**src/rtl/uart_pkg.sv**
```systemverilog
// Shared definitions for the oversampling UART receiver: parity encodings,
// receiver FSM states and the word stored per received frame.
package uart_pkg;

  localparam int PAR_NONE = 0;
  localparam int PAR_EVEN = 1;
  localparam int PAR_ODD  = 2;

  localparam int MAX_DATA_BITS = 9;

  typedef enum logic [2:0] {
    ST_IDLE   = 3'd0,
    ST_START  = 3'd1,
    ST_DATA   = 3'd2,
    ST_PARITY = 3'd3,
    ST_STOP   = 3'd4
  } rx_state_t;

  // Sized for the widest payload; narrower frames leave the top data bits zero.
  typedef struct packed {
    logic                     frame_err;
    logic                     parity_err;
    logic [MAX_DATA_BITS-1:0] data;
  } rx_word_t;

  function automatic logic maj3(input logic a, input logic b, input logic c);
    return (a & b) | (a & c) | (b & c);
  endfunction

endpackage

```
**src/rtl/sync_fifo.sv**
```systemverilog
// Single-clock FIFO with extra-MSB pointers; a write while full is accepted
// only when a pop frees a slot in the same cycle.
module sync_fifo #(
  parameter int WIDTH = 8,
  parameter int DEPTH = 4
) (
  input  logic             clk,
  input  logic             rst,
  input  logic             wr_en,
  input  logic [WIDTH-1:0] wr_data,
  input  logic             rd_en,
  output logic [WIDTH-1:0] rd_data,
  output logic             empty,
  output logic             full
);

  localparam int AW = $clog2(DEPTH);

  logic [AW:0]      wr_ptr;
  logic [AW:0]      rd_ptr;
  logic [WIDTH-1:0] mem [DEPTH];
  logic             do_wr;
  logic             do_rd;

  assign empty = (wr_ptr == rd_ptr);
  assign full  = (wr_ptr[AW] != rd_ptr[AW]) && (wr_ptr[AW-1:0] == rd_ptr[AW-1:0]);
  assign do_rd = rd_en && !empty;
  assign do_wr = wr_en && (!full || do_rd);

  always_ff @(posedge clk or posedge rst) begin
    if (rst) begin
      wr_ptr <= '0;
      rd_ptr <= '0;
    end else begin
      if (do_wr) wr_ptr <= wr_ptr + (AW+1)'(1);
      if (do_rd) rd_ptr <= rd_ptr + (AW+1)'(1);
    end
  end

  always_ff @(posedge clk) begin
    if (do_wr) mem[wr_ptr[AW-1:0]] <= wr_data;
  end

  assign rd_data = mem[rd_ptr[AW-1:0]];

endmodule

```
**src/rtl/uart_rx_ext.sv**
```systemverilog
// Oversampling UART receiver with majority-voted bits, optional parity,
// 1/2 stop bits and a small FIFO of received words with error flags.
module uart_rx_ext
  import uart_pkg::*;
#(
  parameter int CLKS_PER_TICK = 1,
  parameter int OVERSAMPLING  = 8,
  parameter int DATA_BITS     = 8,
  parameter int PARITY        = 0,
  parameter int STOP_BITS     = 1,
  parameter int FIFO_DEPTH    = 4
) (
  input  logic                 clk_in,
  input  logic                 rst_in,
  input  logic                 rx_serial_in,
  output logic [DATA_BITS-1:0] rx_data_out,
  output logic                 parity_err_out,
  output logic                 frame_err_out,
  output logic                 rx_valid_out,
  input  logic                 rx_ready_in,
  output logic                 overrun_out
);

  localparam int TICK_W = (CLKS_PER_TICK > 1) ? $clog2(CLKS_PER_TICK) : 1;
  localparam int OS_W   = $clog2(OVERSAMPLING);
  localparam int CNT_W  = $clog2(DATA_BITS + 1);
  localparam int MID    = OVERSAMPLING / 2;
  localparam int WORD_W = $bits(rx_word_t);

  function automatic logic parity_bad(input logic bit_v, input logic [DATA_BITS-1:0] d);
    case (PARITY)
      PAR_EVEN: return bit_v != (^d);
      PAR_ODD:  return bit_v != ~(^d);
      default:  return 1'b0;
    endcase
  endfunction

  logic              line_p0, line_p1;
  logic [TICK_W-1:0] tick_cnt;
  logic              tick;
  rx_state_t         state;
  logic [OS_W-1:0]   os_cnt, idx;
  logic [CNT_W-1:0]  bit_cnt;
  logic              samp_lo, samp_mid, decide, bit_end, last_stop;
  logic              vote, start_edge;
  logic              s_lo, s_mid;
  logic [DATA_BITS-1:0] shreg;
  logic              perr_r, ferr_r;
  logic              fifo_wr, fifo_full, fifo_empty, pop;
  rx_word_t          wr_word, head;
  logic [WORD_W-1:0] fifo_wdata, fifo_rdata;
  logic              unused_head;

  // Stage p0/p1: two-flop synchroniser, idles high
  always_ff @(posedge clk_in or posedge rst_in) begin
    if (rst_in) begin
      line_p0 <= 1'b1;
      line_p1 <= 1'b1;
    end else begin
      line_p0 <= rx_serial_in;
      line_p1 <= line_p0;
    end
  end

  always_ff @(posedge clk_in or posedge rst_in) begin
    if (rst_in)    tick_cnt <= '0;
    else if (tick) tick_cnt <= '0;
    else           tick_cnt <= tick_cnt + TICK_W'(1);
  end
  assign tick = (tick_cnt == TICK_W'(CLKS_PER_TICK - 1));

  // idx is the position within the current bit of the tick being processed
  assign idx        = (os_cnt == OS_W'(OVERSAMPLING - 1)) ? '0 : os_cnt + OS_W'(1);
  assign samp_lo    = (idx == OS_W'(MID - 1));
  assign samp_mid   = (idx == OS_W'(MID));
  assign decide     = (idx == OS_W'(MID + 1));
  assign bit_end    = (idx == OS_W'(OVERSAMPLING - 1));
  assign last_stop  = (bit_cnt == CNT_W'(STOP_BITS - 1));
  assign vote       = maj3(s_lo, s_mid, line_p1);
  assign start_edge = tick && (state == ST_IDLE) && !line_p1;

  always_ff @(posedge clk_in or posedge rst_in) begin
    if (rst_in) begin
      state   <= ST_IDLE;
      os_cnt  <= '0;
      bit_cnt <= '0;
    end else if (tick) begin
      if (state != ST_IDLE) os_cnt <= idx;
      case (state)
        ST_IDLE: begin
          if (!line_p1) begin
            state   <= ST_START;
            os_cnt  <= '0;
            bit_cnt <= '0;
          end
        end
        ST_START: begin
          if (decide && vote) state <= ST_IDLE;
          else if (bit_end)   state <= ST_DATA;
        end
        ST_DATA: begin
          if (decide) bit_cnt <= bit_cnt + CNT_W'(1);
          if (bit_end && bit_cnt == CNT_W'(DATA_BITS)) begin
            state   <= (PARITY != PAR_NONE) ? ST_PARITY : ST_STOP;
            bit_cnt <= '0;
          end
        end
        ST_PARITY: begin
          if (bit_end) state <= ST_STOP;
        end
        ST_STOP: begin
          // Leave on the mid-bit decision so the next start edge is caught early
          if (decide && last_stop) state <= ST_IDLE;
          else if (bit_end)        bit_cnt <= bit_cnt + CNT_W'(1);
        end
        default: state <= ST_IDLE;
      endcase
    end
  end

  // Stage p2: sample capture, data shift and error flags
  always_ff @(posedge clk_in) begin
    if (start_edge) begin
      perr_r <= 1'b0;
      ferr_r <= 1'b0;
    end
    if (tick && state != ST_IDLE) begin
      if (samp_lo)  s_lo  <= line_p1;
      if (samp_mid) s_mid <= line_p1;
      if (decide) begin
        case (state)
          ST_DATA:   shreg  <= {vote, shreg[DATA_BITS-1:1]};
          ST_PARITY: perr_r <= parity_bad(vote, shreg);
          ST_STOP:   if (!vote) ferr_r <= 1'b1;
          default: ;
        endcase
      end
    end
  end

  assign fifo_wr = tick && (state == ST_STOP) && decide && last_stop;

  always_comb begin
    wr_word                      = '0;
    wr_word.data[DATA_BITS-1:0]  = shreg;
    wr_word.parity_err           = (PARITY != PAR_NONE) && perr_r;
    wr_word.frame_err            = ferr_r | ~vote;
  end

  assign fifo_wdata = wr_word;
  assign pop        = rx_valid_out && rx_ready_in;

  sync_fifo #(
    .WIDTH (WORD_W),
    .DEPTH (FIFO_DEPTH)
  ) u_fifo (
    .clk     (clk_in),
    .rst     (rst_in),
    .wr_en   (fifo_wr),
    .wr_data (fifo_wdata),
    .rd_en   (pop),
    .rd_data (fifo_rdata),
    .empty   (fifo_empty),
    .full    (fifo_full)
  );

  assign head         = fifo_rdata;
  assign unused_head  = ^head.data;
  assign rx_valid_out = !fifo_empty;

  // Head outputs read zero while empty so reset never exposes stale storage
  assign rx_data_out    = rx_valid_out ? head.data[DATA_BITS-1:0] : '0;
  assign parity_err_out = rx_valid_out && head.parity_err;
  assign frame_err_out  = rx_valid_out && head.frame_err;

  always_ff @(posedge clk_in or posedge rst_in) begin
    if (rst_in) overrun_out <= 1'b0;
    else        overrun_out <= fifo_wr && fifo_full && !pop;
  end

endmodule
```
**config.mk**
```make
export PLATFORM = asap7
export DESIGN_NAME = uart_rx_ext
export DESIGN_NICKNAME = d
export VERILOG_FILES = /design/src/rtl/uart_pkg.sv /design/src/rtl/sync_fifo.sv /design/src/rtl/uart_rx_ext.sv
export SDC_FILE = /design/constraint.sdc
export NUM_CORES = 1
export LEC_CHECK = 0
export BUFFER_PORTS_ARGS = -buffer_cell BUFx2_ASAP7_75t_R
export CELL_PAD_IN_SITES_DETAIL_PLACEMENT = 1
export CELL_PAD_IN_SITES_GLOBAL_PLACEMENT = 2
export CORE_UTILIZATION = 45
export CORNER = BC
export DETAILED_ROUTE_END_ITERATION = 6
export PLACE_DENSITY = 0.83
export SYNTH_ARGS = -nofsm -noshare
export SYNTH_HDL_FRONTEND = slang
export SYNTH_SLANG_ARGS = --single-unit
```
**constraint.sdc**
```tcl
# times in ps, capacitances in fF
create_clock -name clk_in -period 645 [get_ports clk_in]
set_input_delay 32.25 -clock clk_in [delete_from_list [all_inputs] [get_ports clk_in]]
set_output_delay 32.25 -clock clk_in [all_outputs]
set_load 1 [all_outputs]
```
**asap7_excerpts/config.mk**
```make
# From asap7/config.mk (excerpt)
# A value set with ?= is a default, which the design's own settings replace.
export DONT_USE_CELLS          = *x1p*_ASAP7* *xp*_ASAP7*
export DONT_USE_CELLS          += SDF* ICG*
export IO_PLACER_H             ?= M4
export IO_PLACER_V             ?= M5
export MIN_ROUTING_LAYER       ?= M2
export MIN_CLK_ROUTING_LAYER   ?= M4
export MAX_ROUTING_LAYER       ?= M7
```
**asap7_excerpts/tech.lef**
```lef
# From asap7/lef/asap7_tech_1x_201209.lef (excerpt)
LAYER M1
  TYPE ROUTING ;
  DIRECTION VERTICAL ;
  PITCH 0.036 ;
  WIDTH 0.018 ;
END M1
LAYER M2
  TYPE ROUTING ;
  DIRECTION HORIZONTAL ;
  WIDTH 0.018 ;
  PITCH 0.045 0.036 ;
END M2
LAYER M3
  TYPE ROUTING ;
  DIRECTION VERTICAL ;
  PITCH 0.036 ;
  WIDTH 0.018 ;
END M3
LAYER M4
  TYPE ROUTING ;
  DIRECTION HORIZONTAL ;
  PITCH 0.048 ;
  WIDTH 0.024 ;
END M4
LAYER M5
  TYPE ROUTING ;
  DIRECTION VERTICAL ;
  PITCH 0.048 ;
  WIDTH 0.024 ;
END M5
LAYER M6
  TYPE ROUTING ;
  DIRECTION HORIZONTAL ;
  PITCH 0.064 ;
  WIDTH 0.032 ;
END M6
LAYER M7
  TYPE ROUTING ;
  DIRECTION VERTICAL ;
  PITCH 0.064 ;
  WIDTH 0.032 ;
  TYPE ROUTING ;
  DIRECTION VERTICAL ;
END M7
# From asap7/lef/asap7sc7p5t_28_R_1x_220121a.lef (excerpt)
SITE asap7sc7p5t
  CLASS CORE ;
  SIZE 0.054 BY 0.270 ;
END asap7sc7p5t
```
**asap7_excerpts/setRC.tcl**
```tcl
# From asap7/setRC.tcl (excerpt)
# Resistance in kohm and capacitance in fF, per um of wire. Final timing uses extracted values instead.
set_layer_rc -layer M2 -resistance 4.62311E-02 -capacitance 1.84542E-01
set_layer_rc -layer M3 -resistance 3.63251E-02 -capacitance 1.53955E-01
set_layer_rc -layer M4 -resistance 2.03083E-02 -capacitance 1.89434E-01
set_layer_rc -layer M5 -resistance 1.93005E-02 -capacitance 1.71593E-01
set_layer_rc -layer M6 -resistance 1.18619E-02 -capacitance 1.76146E-01
set_layer_rc -layer M7 -resistance 1.25311E-02 -capacitance 1.47030E-01
set_wire_rc -signal -resistance 3.23151E-02 -capacitance 1.73323E-01
set_wire_rc -clock -resistance 5.13971E-02 -capacitance 1.44549E-01
```
**asap7_excerpts/cells.lib**
```liberty
/* Parts of the Liberty data used for synthesis and timing (excerpt, values as in the source).
   Cells: for some kinds of gate, the type with the most total area after synthesis (run 1). It also
   covers part of the worst setup path after synthesis (run 1). Some of that path's arcs have their
   delay table, with only the index points near the path's slews and loads. Where several tables fit
   an arc's edges, the slowest sets its delay; tables that set no delay on this path are left out.
   The other tables are samples, cut to their first index points. Units and nominal conditions, the
   same in each file, are given once. Other cells, attributes and tables are omitted. */
/* asap7/lib/NLDM/asap7sc7p5t_AO_RVT_FF_nldm_211120.lib.gz */
library (asap7sc7p5t_AO_RVT_FF_nldm_211120) {
  delay_model : table_lookup;
  capacitive_load_unit (1,ff);
  leakage_power_unit : "1pW";
  time_unit : "1ps";
  voltage_unit : "1V";
  nom_temperature : 0;
  nom_voltage : 0.77;
  operating_conditions (PVT_0P77V_0C) {
    process : 1;
    temperature : 0;
    voltage : 0.77;
  }
  power_lut_template (power_template_7x7_x1) {
    variable_1 : input_transition_time;
    variable_2 : total_output_net_capacitance;
  }
  cell (AOI21x1_ASAP7_75t_R) {
    area : 0.11664;
    leakage_power () {
      value : 80.7926;
    }
    pin (Y) {
      direction : output;
      function : "(!A1 * !B) + (!A2 * !B)";
      internal_power () {
        related_pin : "B";
        when : "(!A1 * !A2)";
        rise_power (power_template_7x7_x1) {
          index_1 ("5, 10, 20");
          index_2 ("0.36, 0.72, 1.44");
          values ( \
            "0.3248, 0.329582, 0.334552", \
            "0.319334, 0.321987, 0.326667", \
            "0.323579, 0.324528, 0.326231" \
          );
        }
      }
    }
    pin (A1) {
      direction : input;
      capacitance : 1.23979;
      rise_capacitance : 1.22328;
      fall_capacitance : 1.23979;
    }
    pin (A2) {
      direction : input;
      capacitance : 1.08977;
      rise_capacitance : 1.08884;
      fall_capacitance : 1.08977;
    }
    pin (B) {
      direction : input;
      capacitance : 1.24162;
      rise_capacitance : 1.24162;
      fall_capacitance : 1.23913;
    }
  }
}
/* asap7/lib/NLDM/asap7sc7p5t_INVBUF_RVT_FF_nldm_220122.lib.gz */
library (asap7sc7p5t_INVBUF_RVT_FF_nldm_211120) {
  lu_table_template (delay_template_7x7_x1) {
    variable_1 : input_net_transition;
    variable_2 : total_output_net_capacitance;
  }
  cell (BUFx3_ASAP7_75t_R) {
    area : 0.08748;
    pin (Y) {
      direction : output;
      function : "A";
      timing () {
        related_pin : "A";
        timing_sense : positive_unate;
        timing_type : combinational;
        cell_fall (delay_template_7x7_x1) {
          index_1 ("10, 20");
          index_2 ("2.88, 5.76");
          values ( \
            "15.4008, 18.1104", \
            "18.4813, 21.196" \
          );
        }
      }
    }
    pin (A) {
      direction : input;
      capacitance : 0.693513;
      rise_capacitance : 0.693366;
      fall_capacitance : 0.693513;
    }
  }
  cell (BUFx6f_ASAP7_75t_R) {
    area : 0.1458;
    pin (Y) {
      direction : output;
      function : "A";
      timing () {
        related_pin : "A";
        timing_sense : positive_unate;
        timing_type : combinational;
        cell_fall (delay_template_7x7_x1) {
          index_1 ("20, 40");
          index_2 ("2.88, 5.76, 11.52");
          values ( \
            "16.4406, 18.0847, 20.795", \
            "20.8547, 22.59, 25.426" \
          );
        }
      }
    }
    pin (A) {
      direction : input;
      capacitance : 1.33316;
      rise_capacitance : 1.33316;
      fall_capacitance : 1.32962;
    }
  }
}
/* asap7/lib/NLDM/asap7sc7p5t_OA_RVT_FF_nldm_211120.lib.gz */
library (asap7sc7p5t_OA_RVT_FF_nldm_211120) {
  lu_table_template (delay_template_7x7_x1) {
    variable_1 : input_net_transition;
    variable_2 : total_output_net_capacitance;
  }
  cell (OA21x2_ASAP7_75t_R) {
    area : 0.10206;
    pin (Y) {
      direction : output;
      function : "(A1 * B) + (A2 * B)";
      timing () {
        related_pin : "B";
        timing_sense : positive_unate;
        timing_type : combinational;
        when : "(A1 * !A2)";
        cell_rise (delay_template_7x7_x1) {
          index_1 ("5, 10, 20");
          index_2 ("1.44, 2.88");
          values ( \
            "16.2206, 18.7715", \
            "17.1387, 19.688", \
            "18.9316, 21.4773" \
          );
        }
      }
    }
    pin (A1) {
      direction : input;
      capacitance : 0.618357;
      rise_capacitance : 0.61012;
      fall_capacitance : 0.618357;
    }
    pin (A2) {
      direction : input;
      capacitance : 0.64849;
      rise_capacitance : 0.64849;
      fall_capacitance : 0.648421;
    }
    pin (B) {
      direction : input;
      capacitance : 0.636321;
      rise_capacitance : 0.636321;
      fall_capacitance : 0.629252;
    }
  }
}
/* asap7/lib/NLDM/asap7sc7p5t_SIMPLE_RVT_FF_nldm_211120.lib.gz */
library (asap7sc7p5t_SIMPLE_RVT_FF_nldm_250407) {
  lu_table_template (delay_template_7x7) {
    variable_1 : input_net_transition;
    variable_2 : total_output_net_capacitance;
  }
  cell (NAND2x1_ASAP7_75t_R) {
    area : 0.08748;
    cell_leakage_power : 73.0228;
    leakage_power () {
      value : 73.0228;
    }
    pin (Y) {
      direction : output;
      function : "(!A) + (!B)";
    }
    pin (A) {
      direction : input;
      capacitance : 1.07898;
      rise_capacitance : 1.07898;
      fall_capacitance : 1.04531;
    }
    pin (B) {
      direction : input;
      capacitance : 1.08055;
      rise_capacitance : 1.07894;
      fall_capacitance : 1.08055;
    }
  }
  cell (NAND2x2_ASAP7_75t_R) {
    area : 0.1458;
    pin (Y) {
      direction : output;
      function : "(!A) + (!B)";
      timing () {
        related_pin : "B";
        timing_sense : negative_unate;
        timing_type : combinational;
        cell_fall (delay_template_7x7) {
          index_1 ("40, 80");
          index_2 ("1.44, 2.88");
          values ( \
            "9.16517, 12.4305", \
            "10.6479, 14.888" \
          );
        }
      }
    }
    pin (A) {
      direction : input;
      capacitance : 2.09909;
      rise_capacitance : 2.09909;
      fall_capacitance : 2.03619;
    }
    pin (B) {
      direction : input;
      capacitance : 2.22176;
      rise_capacitance : 2.21795;
      fall_capacitance : 2.22176;
    }
  }
  cell (OR5x1_ASAP7_75t_R) {
    area : 0.11664;
    pin (Y) {
      direction : output;
      function : "(A) + (B) + (C) + (D) + (E)";
      timing () {
        related_pin : "E";
        timing_sense : positive_unate;
        timing_type : combinational;
        cell_fall (delay_template_7x7) {
          index_1 ("10, 20, 40");
          index_2 ("0.72, 1.44, 2.88, 5.76");
          values ( \
            "32.3439, 35.5111, 40.6736, 49.1681", \
            "33.7983, 36.968, 42.1233, 50.6051", \
            "36.176, 39.3605, 44.5211, 53.0345" \
          );
        }
      }
    }
    pin (A) {
      direction : input;
      capacitance : 0.56734;
      rise_capacitance : 0.56734;
      fall_capacitance : 0.565436;
    }
    pin (B) {
      direction : input;
      capacitance : 0.522478;
      rise_capacitance : 0.511084;
      fall_capacitance : 0.522478;
    }
    pin (C) {
      direction : input;
      capacitance : 0.520474;
      rise_capacitance : 0.508527;
      fall_capacitance : 0.520474;
    }
    pin (D) {
      direction : input;
      capacitance : 0.52088;
      rise_capacitance : 0.508005;
      fall_capacitance : 0.52088;
    }
    pin (E) {
      direction : input;
      capacitance : 0.561649;
      rise_capacitance : 0.547954;
      fall_capacitance : 0.561649;
    }
  }
}
/* asap7/lib/NLDM/asap7sc7p5t_SEQ_RVT_FF_nldm_220123.lib */
library (asap7sc7p5t_SEQ_RVT_FF_nldm_220123) {
  lu_table_template (delay_template_7x7) {
    variable_1 : input_net_transition;
    variable_2 : total_output_net_capacitance;
  }
  power_lut_template (passive_power_template_7x1) {
    variable_1 : input_transition_time;
  }
  cell (DFFASRHQNx1_ASAP7_75t_R) {
    area : 0.37908;
    pin (QN) {
      direction : output;
      function : "IQN";
      timing () {
        related_pin : "CLK";
        timing_sense : non_unate;
        timing_type : rising_edge;
        cell_rise (delay_template_7x7) {
          index_1 ("5, 10");
          index_2 ("2.88, 5.76, 11.52");
          values ( \
            "46.3054, 55.9834, 72.4464", \
            "47.8334, 57.5094, 74.0094" \
          );
        }
      }
    }
    pin (CLK) {
      direction : input;
      capacitance : 0.503152;
      rise_capacitance : 0.503152;
      fall_capacitance : 0.502958;
    }
    pin (D) {
      direction : input;
      capacitance : 0.623429;
      rise_capacitance : 0.623429;
      fall_capacitance : 0.620511;
    }
    pin (RESETN) {
      direction : input;
      capacitance : 0.802909;
      rise_capacitance : 0.802909;
      fall_capacitance : 0.800303;
    }
    pin (SETN) {
      direction : input;
      capacitance : 1.16446;
      rise_capacitance : 1.16211;
      fall_capacitance : 1.16446;
    }
    ff (IQN,IQNN) {
      clear : "!SETN";
      clocked_on : "CLK";
      next_state : "!D";
      preset : "!RESETN";
    }
  }
  cell (DFFHQNx1_ASAP7_75t_R) {
    area : 0.2916;
    leakage_power () {
      value : 150.698;
    }
    pin (QN) {
      direction : output;
      function : "IQN";
    }
    pin (CLK) {
      direction : input;
      capacitance : 0.52201;
      rise_capacitance : 0.517449;
      fall_capacitance : 0.52201;
      internal_power () {
        when : "(!D * !QN)";
        fall_power (passive_power_template_7x1) {
          index_1 ("5, 10, 20");
          values ( \
            "0.729938, 0.724046, 0.718802" \
          );
        }
      }
    }
    pin (D) {
      direction : input;
      capacitance : 0.62135;
      rise_capacitance : 0.62135;
      fall_capacitance : 0.619256;
    }
    ff (IQN,IQNN) {
      clocked_on : "CLK";
      next_state : "!D";
    }
  }
}
```
-- Yosys cells after proc, flatten, opt, wreduce, memory -nomap -nowiden
Memories as Yosys holds them, arrays and structs flattened.
Cells that the tools add are included.
W data, S select, Z words.
- bits in registers: 31
- bits in latches: 0
- RAM bits: 36
- memory bits (read-only): 0
- bits of input ports: 4
- output and inout port bits: 12
- word-level logic and storage cells: 105
- memories: 1
- add/sub/neg operators: 5
- multiply operators: 0
- divide/modulo/power cells: 0
- magnitude comparators: 0
- equality and inequality tests: 21
- shift operators: 0
- mux-type cells: 26
- bitwise logic cells: 8
- reduce and logical (&&, ||, !) cells: 31
- memories (memory ; words ; width ; read ports ; clocked after Yosys merged registers in ; write ports ; RTL line ; text):
    u_fifo.mem ; 4 ; 9 ; 1 ; 0 ; 1 ; sync_fifo.sv:21 ; logic [WIDTH-1:0] mem [DEPTH];
- operators by type and width (kind ; number):
    $mux W3 ; 10
    $mux W4 ; 5
    $logic_and A1 B1 Y1 ; 16
    $eq A3 B3 Y1 const B ; 5
    $pmux W3 S5 ; 1
    $ne A2 B2 Y1 const B ; 6
    $pmux W4 S3 ; 1
    $reduce_and A6 Y1 ; 2
    $add A3 B1 Y3 const B ; 3
    $eq A3 B2 Y1 const B ; 3
    $mux W1 ; 8
    $mux W8 ; 1
    $ne A3 B3 Y1 const B ; 2
    $reduce_bool A3 Y1 ; 2
    $add A4 B1 Y4 const B ; 1
    $eq A4 B4 Y1 const B ; 1
    $logic_not A1 Y1 ; 4
    $logic_not A4 Y1 ; 1
    $reduce_and A2 Y1 ; 2
    $and A1 B1 Y1 ; 3
    $eq A3 B1 Y1 const B ; 1
    $eq A3 B3 Y1 ; 1
    $logic_not A3 Y1 ; 1
    $or A1 B1 Y1 ; 3
    7 further kinds ; 8

-- Logic depth before layout (Yosys ltp)
Gate-level depths: netlist (run 1).
- word-level depth: 8
- mapped depth: 8
- depth with buffers taken out: 5

-- Modules after synthesis
A second synthesis (run 1) with hierarchy kept.
- cell total of the unflattened synthesis: 426
- area, all modules: 55.229 um^2
- by module, submodules not included (module ; instances ; cells an instance ; area each (um^2)):
    sync_fifo ; 1 ; 275 ; 36.115
    uart_rx_ext ; 1 ; 151 ; 19.114

-- Least setup slack after synthesis (run 1)
OpenSTA, ideal clock, no wires.
- path kind: register to register
- from: register state[0]
- to: memory u_fifo.mem[3][8] (netlist name)
- library setup time: 15.1 ps
- arrival: 200.4 ps
- data required time: 629.9 ps
- setup slack: 429.6 ps
- stages on the path, launching flop included: 8
- path buffers: 2
- period minus slack after synthesis: 215.4 ps
- path through: DFFASRHQNx1 NAND2x2 OR5x1 BUFx3 OR5x1 BUFx6f NAND2x1 OA21x2
- word-level cells in the longest chain between the ends: 7
- ends and longest elaborated chain (what ; RTL line ; text):
    from (decl) ; uart_rx_ext.sv:41 ; rx_state_t state;
    from (signal assigned) ; uart_rx_ext.sv:104 ; state <= (PARITY != PAR_NONE) ? ST_PARITY : ST_STOP;
    $eq A3 B3 Y1 ; uart_rx_ext.sv:141 ; assign fifo_wr = tick && (state == ST_STOP) && decide && last_stop;
    $logic_and A1 B1 Y1 (3 in series) ; uart_rx_ext.sv:141 ;
    $logic_and A1 B1 Y1 ; sync_fifo.sv:28 ; assign do_wr = wr_en && (!full || do_rd);
    $mux W1 ; sync_fifo.sv:41 ; if (do_wr) mem[wr_ptr[AW-1:0]] <= wr_data;
    $mux W1 (not written as such) ; sync_fifo.sv:41 ;
    to (decl) ; sync_fifo.sv:21 ;
Every way passes these cells.

-- Final worst setup path (run 1)
- from: register u_fifo.rd_ptr[1]
- to: output port rx_data_out[2]
- word-level cells in the longest chain between the ends: 2
- ends and longest elaborated chain (what ; RTL line ; text):
    from (decl) ; sync_fifo.sv:20 ; logic [AW:0] rd_ptr;
    from (signal assigned) ; sync_fifo.sv:36 ; if (do_rd) rd_ptr <= rd_ptr + (AW+1)'(1);
    $mem_v2 Z4 W9 or $eq A3 B3 Y1 (tied branches) ; n/a ;
    $mux W8 (*) ; uart_rx_ext.sv:172 ; assign rx_data_out = rx_valid_out ? head.data[DATA_BITS-1:0] : '0;
    to (decl) ; uart_rx_ext.sv:16 ; output logic [DATA_BITS-1:0] rx_data_out,
Every way passes the cells marked *; elsewhere a longest branch is shown, timed or not.

-- Cells and area after synthesis (run 1), for the excerpt's cell types
- cells by type (cell ; number ; area of all instances (um^2)):
    DFFHQNx1 ; 47 ; 13.705
    DFFASRHQNx1 ; 19 ; 7.203
    AOI21x1 ; 41 ; 4.782
    NAND2x1 ; 36 ; 3.149
    OA21x2 ; 19 ; 1.939
    OR5x1 ; 8 ; 0.933
    BUFx3 ; 4 ; 0.350
    BUFx6f ; 2 ; 0.292
    NAND2x2 ; 1 ; 0.146
    other types (24) ; 181 ; 15.644
    all cells ; 358 ; 48.143

-- Cell delays on the worst setup path before layout (run 1)
OpenSTA, ideal clock, no wires.
- path kind: register to register
- launch clock arrival: 0.0 ps
- arcs (cell ; arc ; edge in and out ; input transition (ps) ; fanout ; load capacitance (fF) ; cell delay (ps) ; arrival at the output (ps)):
    DFFASRHQNx1 ; CLK -> QN ; rise -> rise ; 0.0 ; 6 ; 5.84 ; 54.7 ; 54.7
    NAND2x2 ; B -> Y ; rise -> fall ; 44.3 ; 4 ; 2.80 ; 12.5 ; 67.2
    OR5x1 ; E -> Y ; fall -> fall ; 16.8 ; 1 ; 0.69 ; 33.2 ; 100.4
    BUFx3 ; A -> Y ; fall -> fall ; 11.4 ; 7 ; 5.35 ; 18.2 ; 118.6
    OR5x1 ; E -> Y ; fall -> fall ; 12.2 ; 3 ; 2.48 ; 39.6 ; 158.1
    BUFx6f ; A -> Y ; fall -> fall ; 20.9 ; 10 ; 6.81 ; 18.8 ; 176.9
    NAND2x1 ; B -> Y ; fall -> rise ; 9.6 ; 1 ; 0.64 ; 7.4 ; 184.3
    OA21x2 ; B -> Y ; rise -> rise ; 12.0 ; 1 ; 0.62 ; 16.1 ; 200.4
- arrival: 200.4 ps
- data required time: 629.9 ps
- setup slack: 429.6 ps

==> impl_metrics.csv, run 1 <==
group,metric,value,unit
placed_design,gp_congestion,0.516,
final_layout,fin_area,51.2,um2
logic_synthesis,synthArstFlopShare,28.8,%
final_layout,instances_no_fill,453,
power_and_ir_drop,p_leak,30.0,nW
sta,slew_viol_final,0,
critical_path,timing.rr.end,"u_fifo.mem[3][6]$_DFFE_PP_",
routing,wirelength,810,um
logic_synthesis,seq_area_frac_synth,43.4,%
critical_path,reg2reg_slack,329,ps
cts,path_clk_slew,24,ps
power_and_ir_drop,vdd_drop_max,3530,uV
routing,drtAntennaViolNets,0,
placed_design,dp.cells,435,
cts,cts_sinks,66,
floorplanning,die_y,12.3,um
logic_synthesis,yosysMostFrequentCell,"DFFHQNx1",
cts,cts_buffers,9,
routing,avgRoutedWirePerCell,1.79,um
routing,m4_length,47,um
logic_synthesis,yosys.area.top_type,"DFFHQNx1",
logic_synthesis,yosys_warnings,1,
routing,first_pass_iters,3,
critical_path,critPathMaxStageDelay,136,ps
critical_path,crit_type,"reg2out",
logic_synthesis,synth_cells,358,
cts,cts_tree,"done",
final_layout,n_antenna_cell,0,
run_status,outcome,"finished, final reports clean",
critical_path,path_cells,"XNOR2x2 -> NAND3x1 -> OA21x2 -> BUFx2",
global_routing,grt_pass1_wl,1.36,mm
cts,post_cts_resized,0,
floorplanning,coreArea,106,um2
logic_synthesis,syn_area,48.1,um2
critical_path,critPathSlowestCell,"DFFASRHQNx1",
critical_path,crit_buf_inv,1,
routing,drtIter0Drc,29,
sta,rsz0062_at_grt,"false",
routing,m2_length,327,um
sta,min_period,340,ps
power_and_ir_drop,power,0.000491,W
routing,drc,0,
routing,via_per_inst,6.50,
critical_path,cp_data_required_time,613,ps
critical_path,critical-path-top-delay-family,"flip-flops",
logic_synthesis,synth_ff_type,"DFFHQNx1",
cts,htreeDepth,3,
logic_synthesis,synthTopCellsByArea,"DFFHQNx1, DFFASRHQNx1, AOI21x1",
cts,clockBufferDepth,2,
run,drv_cap,0,
final_layout,syn_to_final_growth,6.30,%
final_layout,drive_gt1_share,32.6,%
floorplanning,io-pin-count,16,
logic_synthesis,synth_common_cells,"DFFHQNx1, AOI21x1, INVx1",
critical_path,startpoint,"u_fifo.rd_ptr[1]$_DFFE_PP0P_",
critical_path,reg2regPathDepth,5,
power_and_ir_drop,pwr_density_cell,9600,nW/um2
routing,dr_wl_m3,415,um
critical_path,cp_max_fo,39,
sta,finalSetupTns,0,ps
sta,setup_viol,0,
sta,hold_viol,0,
cts,root_buffer,"BUFx2",
floorplanning,initial_core_util,45.5,%
critical_path,arrival,307,ps
min_path,hold_end,"line_p0$_DFF_PP1_",
global_routing,grt_pass1_vias,2853,
global_routing,grt.total_usage,7.11,%
logic_synthesis,synth_top_area_share,28.5,%
placed_design,placed_area,49.7,um2
placed_design,dp_hpwl,575,um
floorplanning,num_rows,38,
placed_design,port_buffers,14,
sta,fmax,2940,MHz
sta,worst_pin_slew,242,ps
critical_path,start_kind,"flip-flop",
floorplanning,die_x,12.3,um
logic_synthesis,synth_seq_cells,66,
critical_path,r2r-start,"u_fifo.rd_ptr[1]$_DFFE_PP0P_",
logic_synthesis,synth.distinct_cells,33,
final_layout,fin_nets,376,
final_layout,n_fill_cell,705,
min_path,hp-class,"in2reg",
routing,vias,2943,
global_routing,overflow,0,
sta,relSlewSlack,24.4,%
logic_synthesis,syn_avg_cell_area,0.134,um2
min_path,worst_hold_path.num_cells,3,
cts,clock_latency,47,ps
critical_path,critPathCaptureType,"primary output",
sta,finClkSkew,3.78,ps
floorplanning,dieArea,152,um2
min_path,min_from,"rx_serial_in",
sta,post-route-period-util,52.7,%
global_routing,grt_max_degree,40,
## layer usage
| layer | global-route usage, % | part of all wire [%] | vias up |
|---|---|---|---|
| M1 | - | - | 1196 |
| M5 | 2.52 | 2.5 | 0 |
| M6 | 0 | 0 | 0 |
| M7 | 0 | 0 | - |
| M2 | 15.1 | 40 | 1631 |
| M3 | 14.9 | 51 | 97 |
| M4 | 2.20 | 5.8 | 19 |
## power by group
part           switching (W)  internal, W  leakage [nW]
Clock              0.0000578    0.0000346         0.886
Combinational      0.0000790     0.000104          21.0
Sequential         0.0000458     0.000170          8.15
Total               0.000183     0.000309          30.0
## stage by stage
stage               hold WS, ps  setup slack (ps)  utilization, %
detailed placement         32.2               327            47.0
global placement           32.2               330            47.0
finish                     6.17               305            48.4
global route              0.455               287            48.4
floorplan                  22.3               430               -
CTS                        3.05               295            48.4
## final cells by class
type	instances	area, um2	area share, %
repair buffers	16	1.17	2.28
well taps	76	2.22	4.33
multi-input cells	219	22.9	44.8
tie cells	20	0.875	1.71
clock buffers	12	1.02	1.99
clock inverters	4	0.306	0.598
inverters	40	1.75	3.42
flip-flops and latches	66	20.9	40.9
## tightest hold or removal path, cell delays in order
cell and delay (ps):
BUFx2 10, BUFx2 12, BUFx2 12
## repair_timing
action	in CTS	in global routing
hold endpoints to repair	1	0
setup buffers	0	0
hold buffers	2	0
## cell usage in the layout, fill, tap and decap left out, types with 4 or more instances in the layout
cell type	synthesis	final
OA21x2	19	19
AO21x1	5	5
NAND2x1	36	36
OR4x1	4	4
INVx1	40	40
XNOR2x2	5	5
AND2x2	35	35
DFFHQNx1	47	47
AOI21x1	41	41
OA211x2	21	21
TIEHIx1	1	19
DFFASRHQNx1	19	19
OR3x1	6	6
BUFx2	25	26
OR5x1	8	8
AND3x1	14	14
## flip-flops by register name, summed over array words and instances (netlist names)
name,flops
s_lo,1
ferr_r,1
bit_cnt,4
shreg,8
os_cnt,3
overrun_out,1
u_fifo.rd_ptr,3
line_p1,1
u_fifo.wr_ptr,3
state,3
line_p0,1
u_fifo.mem,36
s_mid,1
## worst max-delay path by stage
stage,depth (start not counted),endpoint,slack [ps]
floorplan,7,u_fifo.mem[3][8]$_DFFE_PP_,430
global placement,4,u_fifo.wr_ptr[2]$_DFFE_PP0P_,330
detailed placement,5,u_fifo.mem[3][0]$_DFFE_PP_,327
CTS,4,rx_data_out[3],295
global route,4,rx_data_out[7],287
finish,4,rx_data_out[2],305
## logic make-up (layout without fill, tap and decap cells)
group	count (synthesis)	after routing	share of synthesized area, %
other	2	20	0.182
and+or+nand+nor	117	117	22.9
buffers and inverters	71	72	8.75
adders and majority gates	1	1	0.273
AOI/OAI and AO/OA	93	93	21.8
DFF	66	66	43.4
xor gates and xnor gates	8	8	2.67
Note: power is estimated with default switching activity, not from simulation.
==> inputs of run 2 (changes only) <==
--- a/config.mk
+++ b/config.mk
@@ -5,13 +5,14 @@
 export SDC_FILE = /design/constraint.sdc
 export NUM_CORES = 1
 export LEC_CHECK = 0
+export ABC_AREA = 1
 export BUFFER_PORTS_ARGS = -buffer_cell BUFx2_ASAP7_75t_R
 export CELL_PAD_IN_SITES_DETAIL_PLACEMENT = 1
 export CELL_PAD_IN_SITES_GLOBAL_PLACEMENT = 2
-export CORE_UTILIZATION = 45
+export CORE_UTILIZATION = 37
 export CORNER = BC
 export DETAILED_ROUTE_END_ITERATION = 6
-export PLACE_DENSITY = 0.83
+export PLACE_DENSITY = 0.73
 export SYNTH_ARGS = -nofsm -noshare
 export SYNTH_HDL_FRONTEND = slang
 export SYNTH_SLANG_ARGS = --single-unit
==> constraint.sdc (replaced) <==
# times in ps, capacitances in fF
create_clock -name clk_in -period 280 [get_ports clk_in]
set_input_delay 14 -clock clk_in [delete_from_list [all_inputs] [get_ports clk_in]]
set_output_delay 14 -clock clk_in [all_outputs]
set_load 1 [all_outputs]
==> impl_metrics.csv, run 2 <==
group,metric,value,unit
logic_synthesis,yosysMostFrequentCell,"OAI21x1",
final_layout,n_antenna_cell,0,
placed_design,port_buffers,14,
cts,clockBufferDepth,2,
critical_path,start_kind,"flip-flop",
sta,fin_hold_ws,11.0,ps
critical_path,r2r-start,"state[2]$_DFFE_PP0P_",
logic_synthesis,syn_area,52.2,um2
placed_design,dp_hpwl,725,um
routing,drc,0,
sta,relSlewSlack,57.7,%
cts,path_clk_slew,16,ps
critical_path,startpoint,"u_fifo.rd_ptr[0]$_DFFE_PP0P_",
sta,hold_viol,0,
critical_path,crit_end,"rx_data_out[4]",
critical_path,reg2reg_slack,60,ps
floorplanning,dieArea,193,um2
logic_synthesis,synth_common_cells,"OAI21x1, INVx1, OA21x2",
cts,cts_sinks,66,
routing,m4_length,33,um
global_routing,grt.total_usage,6.69,%
logic_synthesis,syn_avg_cell_area,0.129,um2
cts,cts_tree,"done",
logic_synthesis,synth.distinct_cells,32,
sta,fmax,3810,MHz
logic_synthesis,seq_area_frac_synth,40.0,%
logic_synthesis,yosys.area.top_type,"DFFHQNx1",
sta,min_period,262,ps
routing,m2_length,454,um
logic_synthesis,synth_ff_type,"DFFHQNx1",
final_layout,drive_gt1_share,26.1,%
logic_synthesis,synth_cells,404,
logic_synthesis,synthAdderAreaFrac,0,%
critical_path,cp_data_required_time,266,ps
global_routing,grt_pass1_vias,3173,
power_and_ir_drop,pwr_density_cell,30000,nW/um2
critical_path,timing.rr.end,"u_fifo.wr_ptr[1]$_DFFE_PP0P_",
floorplanning,die_y,13.9,um
routing,drtAntennaViolNets,0,
sta,worst_pin_slew,135,ps
routing,via_per_inst,6.24,
logic_synthesis,synth_compound_area_share,33.9,%
final_layout,mostFrequentLayoutCells,"OAI21x1, INVx1, OA21x2",
global_routing,overflow,0,
final_layout,fin_nets,440,
routing,drtIter0Drc,40,
global_routing,grt_pass1_wl,1.60,mm
sta,slew_viol_final,0,
cts,htreeDepth,3,
cts,cts_buffers,9,
floorplanning,initial_core_util,38.0,%
logic_synthesis,synth_xor_area_share,3.10,%
final_layout,layout_commonest_cell,"OAI21x1",
sta,setup_viol,0,
logic_synthesis,synth-simple-area-share,12.6,%
routing,highest-signal-layer,"M5",
final_layout,syn_to_final_growth,10.4,%
run_status,outcome,"finished, final reports clean",
critical_path,critPathSlowestCell,"DFFASRHQNx1",
logic_synthesis,yosys_warnings,1,
critical_path,critPathCaptureType,"primary output",
sta,rsz0062_at_grt,"false",
critical_path,path_cells,"BUFx3 -> INVx1 -> OA21x2 -> OA21x2 -> OA21x2 -> BUFx2",
routing,dr_wl_m3,479,um
critical_path,cp_max_fo,19,
critical_path,reg2regPathDepth,8,
power_and_ir_drop,p_leak,33.5,nW
floorplanning,io-pin-count,16,
routing,first_pass_iters,3,
routing,avgRoutedWirePerCell,1.88,um
critical_path,crit_type,"reg2out",
global_routing,grt_max_degree,40,
min_path,hp-class,"in2async",
critical_path,crit_path_frequent_cell,"OA21x2",
floorplanning,coreArea,137,um2
cts,post-cts-setup-buffers,0,
logic_synthesis,synth_seq_cells,66,
cts,clock_latency,47,ps
critical_path,critPathMaxStageDelay,52,ps
floorplanning,num_rows,43,
final_layout,largest_register_ffs,36,
logic_synthesis,synthTopCellsByArea,"DFFHQNx1, OAI21x1, DFFASRHQNx1",
routing,vias,3290,
run,drv_cap,0,
sta,finClkSkew,2.91,ps
floorplanning,die_x,13.9,um
sta,finalSetupTns,0,ps
placed_design,gp_congestion,0.500,
logic_synthesis,synth_top_area_share,26.2,%
sta,post-route-period-util,93.7,%
power_and_ir_drop,vdd_drop_max,7100,uV
routing,wirelength,992,um
logic_synthesis,synth_comb_area_leader,"compound AO/OA/AOI/OAI gates",
logic_synthesis,synthArstFlopShare,28.8,%
cts,root_buffer,"BUFx4",
final_layout,final_util,42.0,%
critical_path,arrival,248,ps
run 2: cell count changes after synthesis, sizes merged, moves of 17 or more:
cell   before  now
OAI21       3   87
NOR2        2   19
INV        40   75
AOI21      41    6
AND2       35    3
OA211      21    1
OA21       19   49
run 2: kinds of logic (layout without fill, tap and decap cells):
| kind of cell | count (synthesis) | in the layout |
|---|---|---|
| AO/OA/AOI/OAI | 162 | 162 |
| buffers and inverters | 99 | 118 |
| flip-flops | 66 | 66 |
| AND/OR/NAND/NOR | 65 | 65 |
| XOR/XNOR | 10 | 10 |
| other | 2 | 20 |
run 2: layer usage:
metal	vias to the layer above	global-route usage, %
M1	1339	-
M2	1861	16.0
M3	68	12.7
M4	22	1.58
M5	0	2.48
M6	0	0
M7	-	0
run 2: area by class of cell:
type	count	area [um2]
tie	20	0.875
clock buffer	16	1.98
multi-input combinational	237	25.9
fill	877	79.7
timing repair buffer	27	2.11
tap	86	2.51
inverter	75	3.35
sequential	66	20.9
run 2: through the flow:
stage               area [um2]  total power, W  std cells  worst slack (ps)
finish                    57.6         0.00173        527              17.7
floorplan                 53.0         0.00135        422              85.1
CTS                       57.6         0.00175        527              16.6
detailed placement        55.1         0.00145        504              62.0
global placement          55.1         0.00145        504              64.6
global route              57.6         0.00180        527              6.23
run 2: worst min-delay path by stage:
stage	from	endpoint	depth (start not counted)
after floorplan	rx_serial_in	line_p0$_DFF_PP1_	0
after global routing	rx_ready_in	overrun_out$_DFF_PP0_	5
final	rst_in	bit_cnt[3]$_DFFE_PP0P_	3
after CTS	rx_ready_in	overrun_out$_DFF_PP0_	5
after detailed placement	rx_serial_in	line_p0$_DFF_PP1_	1
after global placement	rx_serial_in	line_p0$_DFF_PP1_	1
run 2: where the power goes:
part	internal [W]	switching, W	leakage (nW)	total (W)
sequential	0.000493	0.000119	9.67	0.000611
clock	0.000170	0.000129	1.60	0.000300
combinational	0.000375	0.000445	22.2	0.000820
total	0.00104	0.000693	33.5	0.00173
run 2: timing repair:
item / 4_1_cts / 5_1_grt
endpoints found under the hold margin: 4 / 0
hold buffers: 7 / 0
resized for setup: 0 / 0
run 2: critical path: cells and delay by family (launching register included):
kind	cells	cell delay, ps
compound gates	3	58
buf+inv	3	86
flops	1	52
==> inputs of run 3 (changes only) <==
--- a/config.mk
+++ b/config.mk
@@ -9,10 +9,12 @@
 export BUFFER_PORTS_ARGS = -buffer_cell BUFx2_ASAP7_75t_R
 export CELL_PAD_IN_SITES_DETAIL_PLACEMENT = 1
 export CELL_PAD_IN_SITES_GLOBAL_PLACEMENT = 2
-export CORE_UTILIZATION = 37
+export CORE_UTILIZATION = 39
 export CORNER = BC
 export DETAILED_ROUTE_END_ITERATION = 6
-export PLACE_DENSITY = 0.73
+export PLACE_DENSITY = 0.75
 export SYNTH_ARGS = -nofsm -noshare
 export SYNTH_HDL_FRONTEND = slang
+export SYNTH_HIERARCHICAL = 1
+export SYNTH_MINIMUM_KEEP_SIZE = 0
 export SYNTH_SLANG_ARGS = --single-unit
==> impl_metrics.csv, run 3 <==
group,metric,value,unit
final_layout,largest_register_ffs,40,
power_and_ir_drop,switchingPower,0.000793,W
logic_synthesis,yosys_warnings,33,
power_and_ir_drop,p_leak,43.8,nW
cts,root_buffer,"BUFx4",
power_and_ir_drop,power,0.00182,W
critical_path,start_kind,"flip-flop",
routing,drtAntennaViolNets,0,
cts,cts_sinks,70,
placed_design,dp_slack,27.0,ps
cts,clock_latency,48,ps
final_layout,mostFrequentLayoutCells,"INVx1, AO21x1, OAI21x1",
critical_path,crit_end,"rx_data_out[7]",
sta,finalSetupTns,0,ps
floorplanning,num_rows,48,
routing,drtIter0Drc,54,
critical_path,critPathCaptureType,"primary output",
sta,setup_viol,0,
min_path,hp-class,"in2reg",
sta,fmax,3830,MHz
placed_design,port_buffers,15,
global_routing,grt.total_usage,6.79,%
final_layout,syn_to_final_growth,7.47,%
sta,hold_viol,0,
final_layout,drive_gt1_share,28.7,%
routing,first_pass_iters,2,
final_layout,layout_commonest_cell,"INVx1",
floorplanning,initial_core_util,39.9,%
power_and_ir_drop,clockPowerShare,19.5,%
sta,finClkSkew,3.21,ps
critical_path,reg2regPathDepth,10,
floorplanning,dieArea,231,um2
logic_synthesis,syn_avg_cell_area,0.136,um2
cts,htreeDepth,3,
cts,cts_buffers,9,
routing,wirelength,1.20,mm
sta,rsz0062_at_grt,"false",
final_layout,fin_nets,528,
placed_design,dp_hpwl,849,um
floorplanning,coreArea,171,um2
logic_synthesis,synth_cells,499,
run,drv_cap,0,
placed_design,gp_congestion,0.521,
routing,via_per_inst,6.17,
cts,post_cts_resized,0,
global_routing,grt_pass1_vias,3911,
power_and_ir_drop,seqPwrFrac,28.0,%
critical_path,startpoint,"u_fifo/rd_ptr[1]$_DFFE_PP0P_",
cts,clockBufferDepth,2,
power_and_ir_drop,intPower,0.00103,W
power_and_ir_drop,netSwitchingFraction,43.5,%
global_routing,overflow,0,
routing,dr_wl_m3,622,um
power_and_ir_drop,pwr_density_cell,24900,nW/um2
run_status,outcome,"finished, final reports clean",
floorplanning,io-pin-count,16,
global_routing,grt_max_degree,33,
final_layout,n_antenna_cell,0,
critical_path,cp_data_required_time,266,ps
critical_path,timing.rr.end,"u_fifo/mem[1][2]$_DFFE_PP_",
critical_path,arrival,247,ps
sta,setup_slack,19.2,ps
critical_path,cp_max_fo,14,
floorplanning,die_x,15.2,um
sta,slew_viol_final,0,
power_and_ir_drop,comb_power_share,52.5,%
routing,drc,0,
global_routing,grt_pass1_wl,1.94,mm
power_and_ir_drop,vdd_drop_max,5700,uV
floorplanning,die_y,15.2,um
sta,worst_pin_slew,107,ps
critical_path,crit_type,"reg2out",
sta,fin_hold_ws,9.01,ps
critical_path,r2r-start,"u_fifo/wr_ptr[1]$_DFFE_PP0P_",
critical_path,reg2reg_slack,25,ps
final_layout,final_util,42.9,%
sta,post-route-period-util,93.1,%
cts,post-cts-setup-buffers,0,
routing,m2_length,501,um
routing,vias,3858,
cts,path_clk_slew,18,ps
final_layout,n_fill_cell,1050,
sta,relSlewSlack,66.7,%
routing,m4_length,45,um
logic_synthesis,syn_area,68.1,um2
routing,avgRoutedWirePerCell,1.92,um
cts,cts_tree,"done",
sta,min_period,261,ps
[run 3: through the flow]
step	cell area, um2	std cells
final	73.2	625
after floorplan	68.8	516
after CTS	73.2	625
after global routing	73.2	625
after global placement	70.2	600
after detailed placement	70.2	600
[run 3: cell type report]
class | count | area, um2 | area share, %
multi-input combinational | 298 | 37.6 | 51.4
inverter | 88 | 4.08 | 5.58
tie | 20 | 0.875 | 1.20
clock inverter | 3 | 0.219 | 0.299
timing repair buffer | 37 | 3.41 | 4.66
clock buffer | 13 | 2.13 | 2.91
tap | 96 | 2.80 | 3.83
sequential | 70 | 22.1 | 30.2
[run 3: power groups by stage]
stage          registers [W]  logic [W]  clock network, W
4_1_cts             0.000511   0.000972          0.000362
2_1_floorplan       0.000513   0.000857                 0
5_1_grt             0.000514    0.00101          0.000374
6_report            0.000510   0.000958          0.000357
3_3_place_gp        0.000523   0.000960                 0
3_5_place_dp        0.000524   0.000967                 0
[run 3: worst min path at each step]
stage                            start               endpoint  slack [ps]  cells past startpoint
after floorplan           rx_serial_in      line_p0$_DFF_PP1_           4                      0
after global placement    rx_serial_in      line_p0$_DFF_PP1_          15                      1
after detailed placement  rx_serial_in      line_p0$_DFF_PP1_          15                      1
after CTS                  rx_ready_in  overrun_out$_DFF_PP0_           6                      5
after global routing       rx_ready_in  overrun_out$_DFF_PP0_           6                      5
final                      rx_ready_in  overrun_out$_DFF_PP0_           9                      5
[run 3: worst max-delay path, stage by stage (launching register included)]
cell and delay (ps):
DFFASRHQNx1 49, BUFx3 29, INVx1 36, AO21x1 24, AO21x1 19, NAND2x1 10, AND2x2 15, BUFx2 13
[run 3: routing by layer]
metal | track usage [%] | share of wire, % | vias up
M5 | 2.39 | 2.4 | 0
M2 | 14.9 | 42 | 2190
M3 | 14.3 | 52 | 83
M7 | 0 | 0 | -
M4 | 1.32 | 3.8 | 24
M6 | 0 | 0 | 0
M1 | - | - | 1561
[run 3: what timing repair did]
action,CTS,global route
setup endpoints to repair,0,0
hold buffers,9,0
endpoints found under the hold margin,21,0
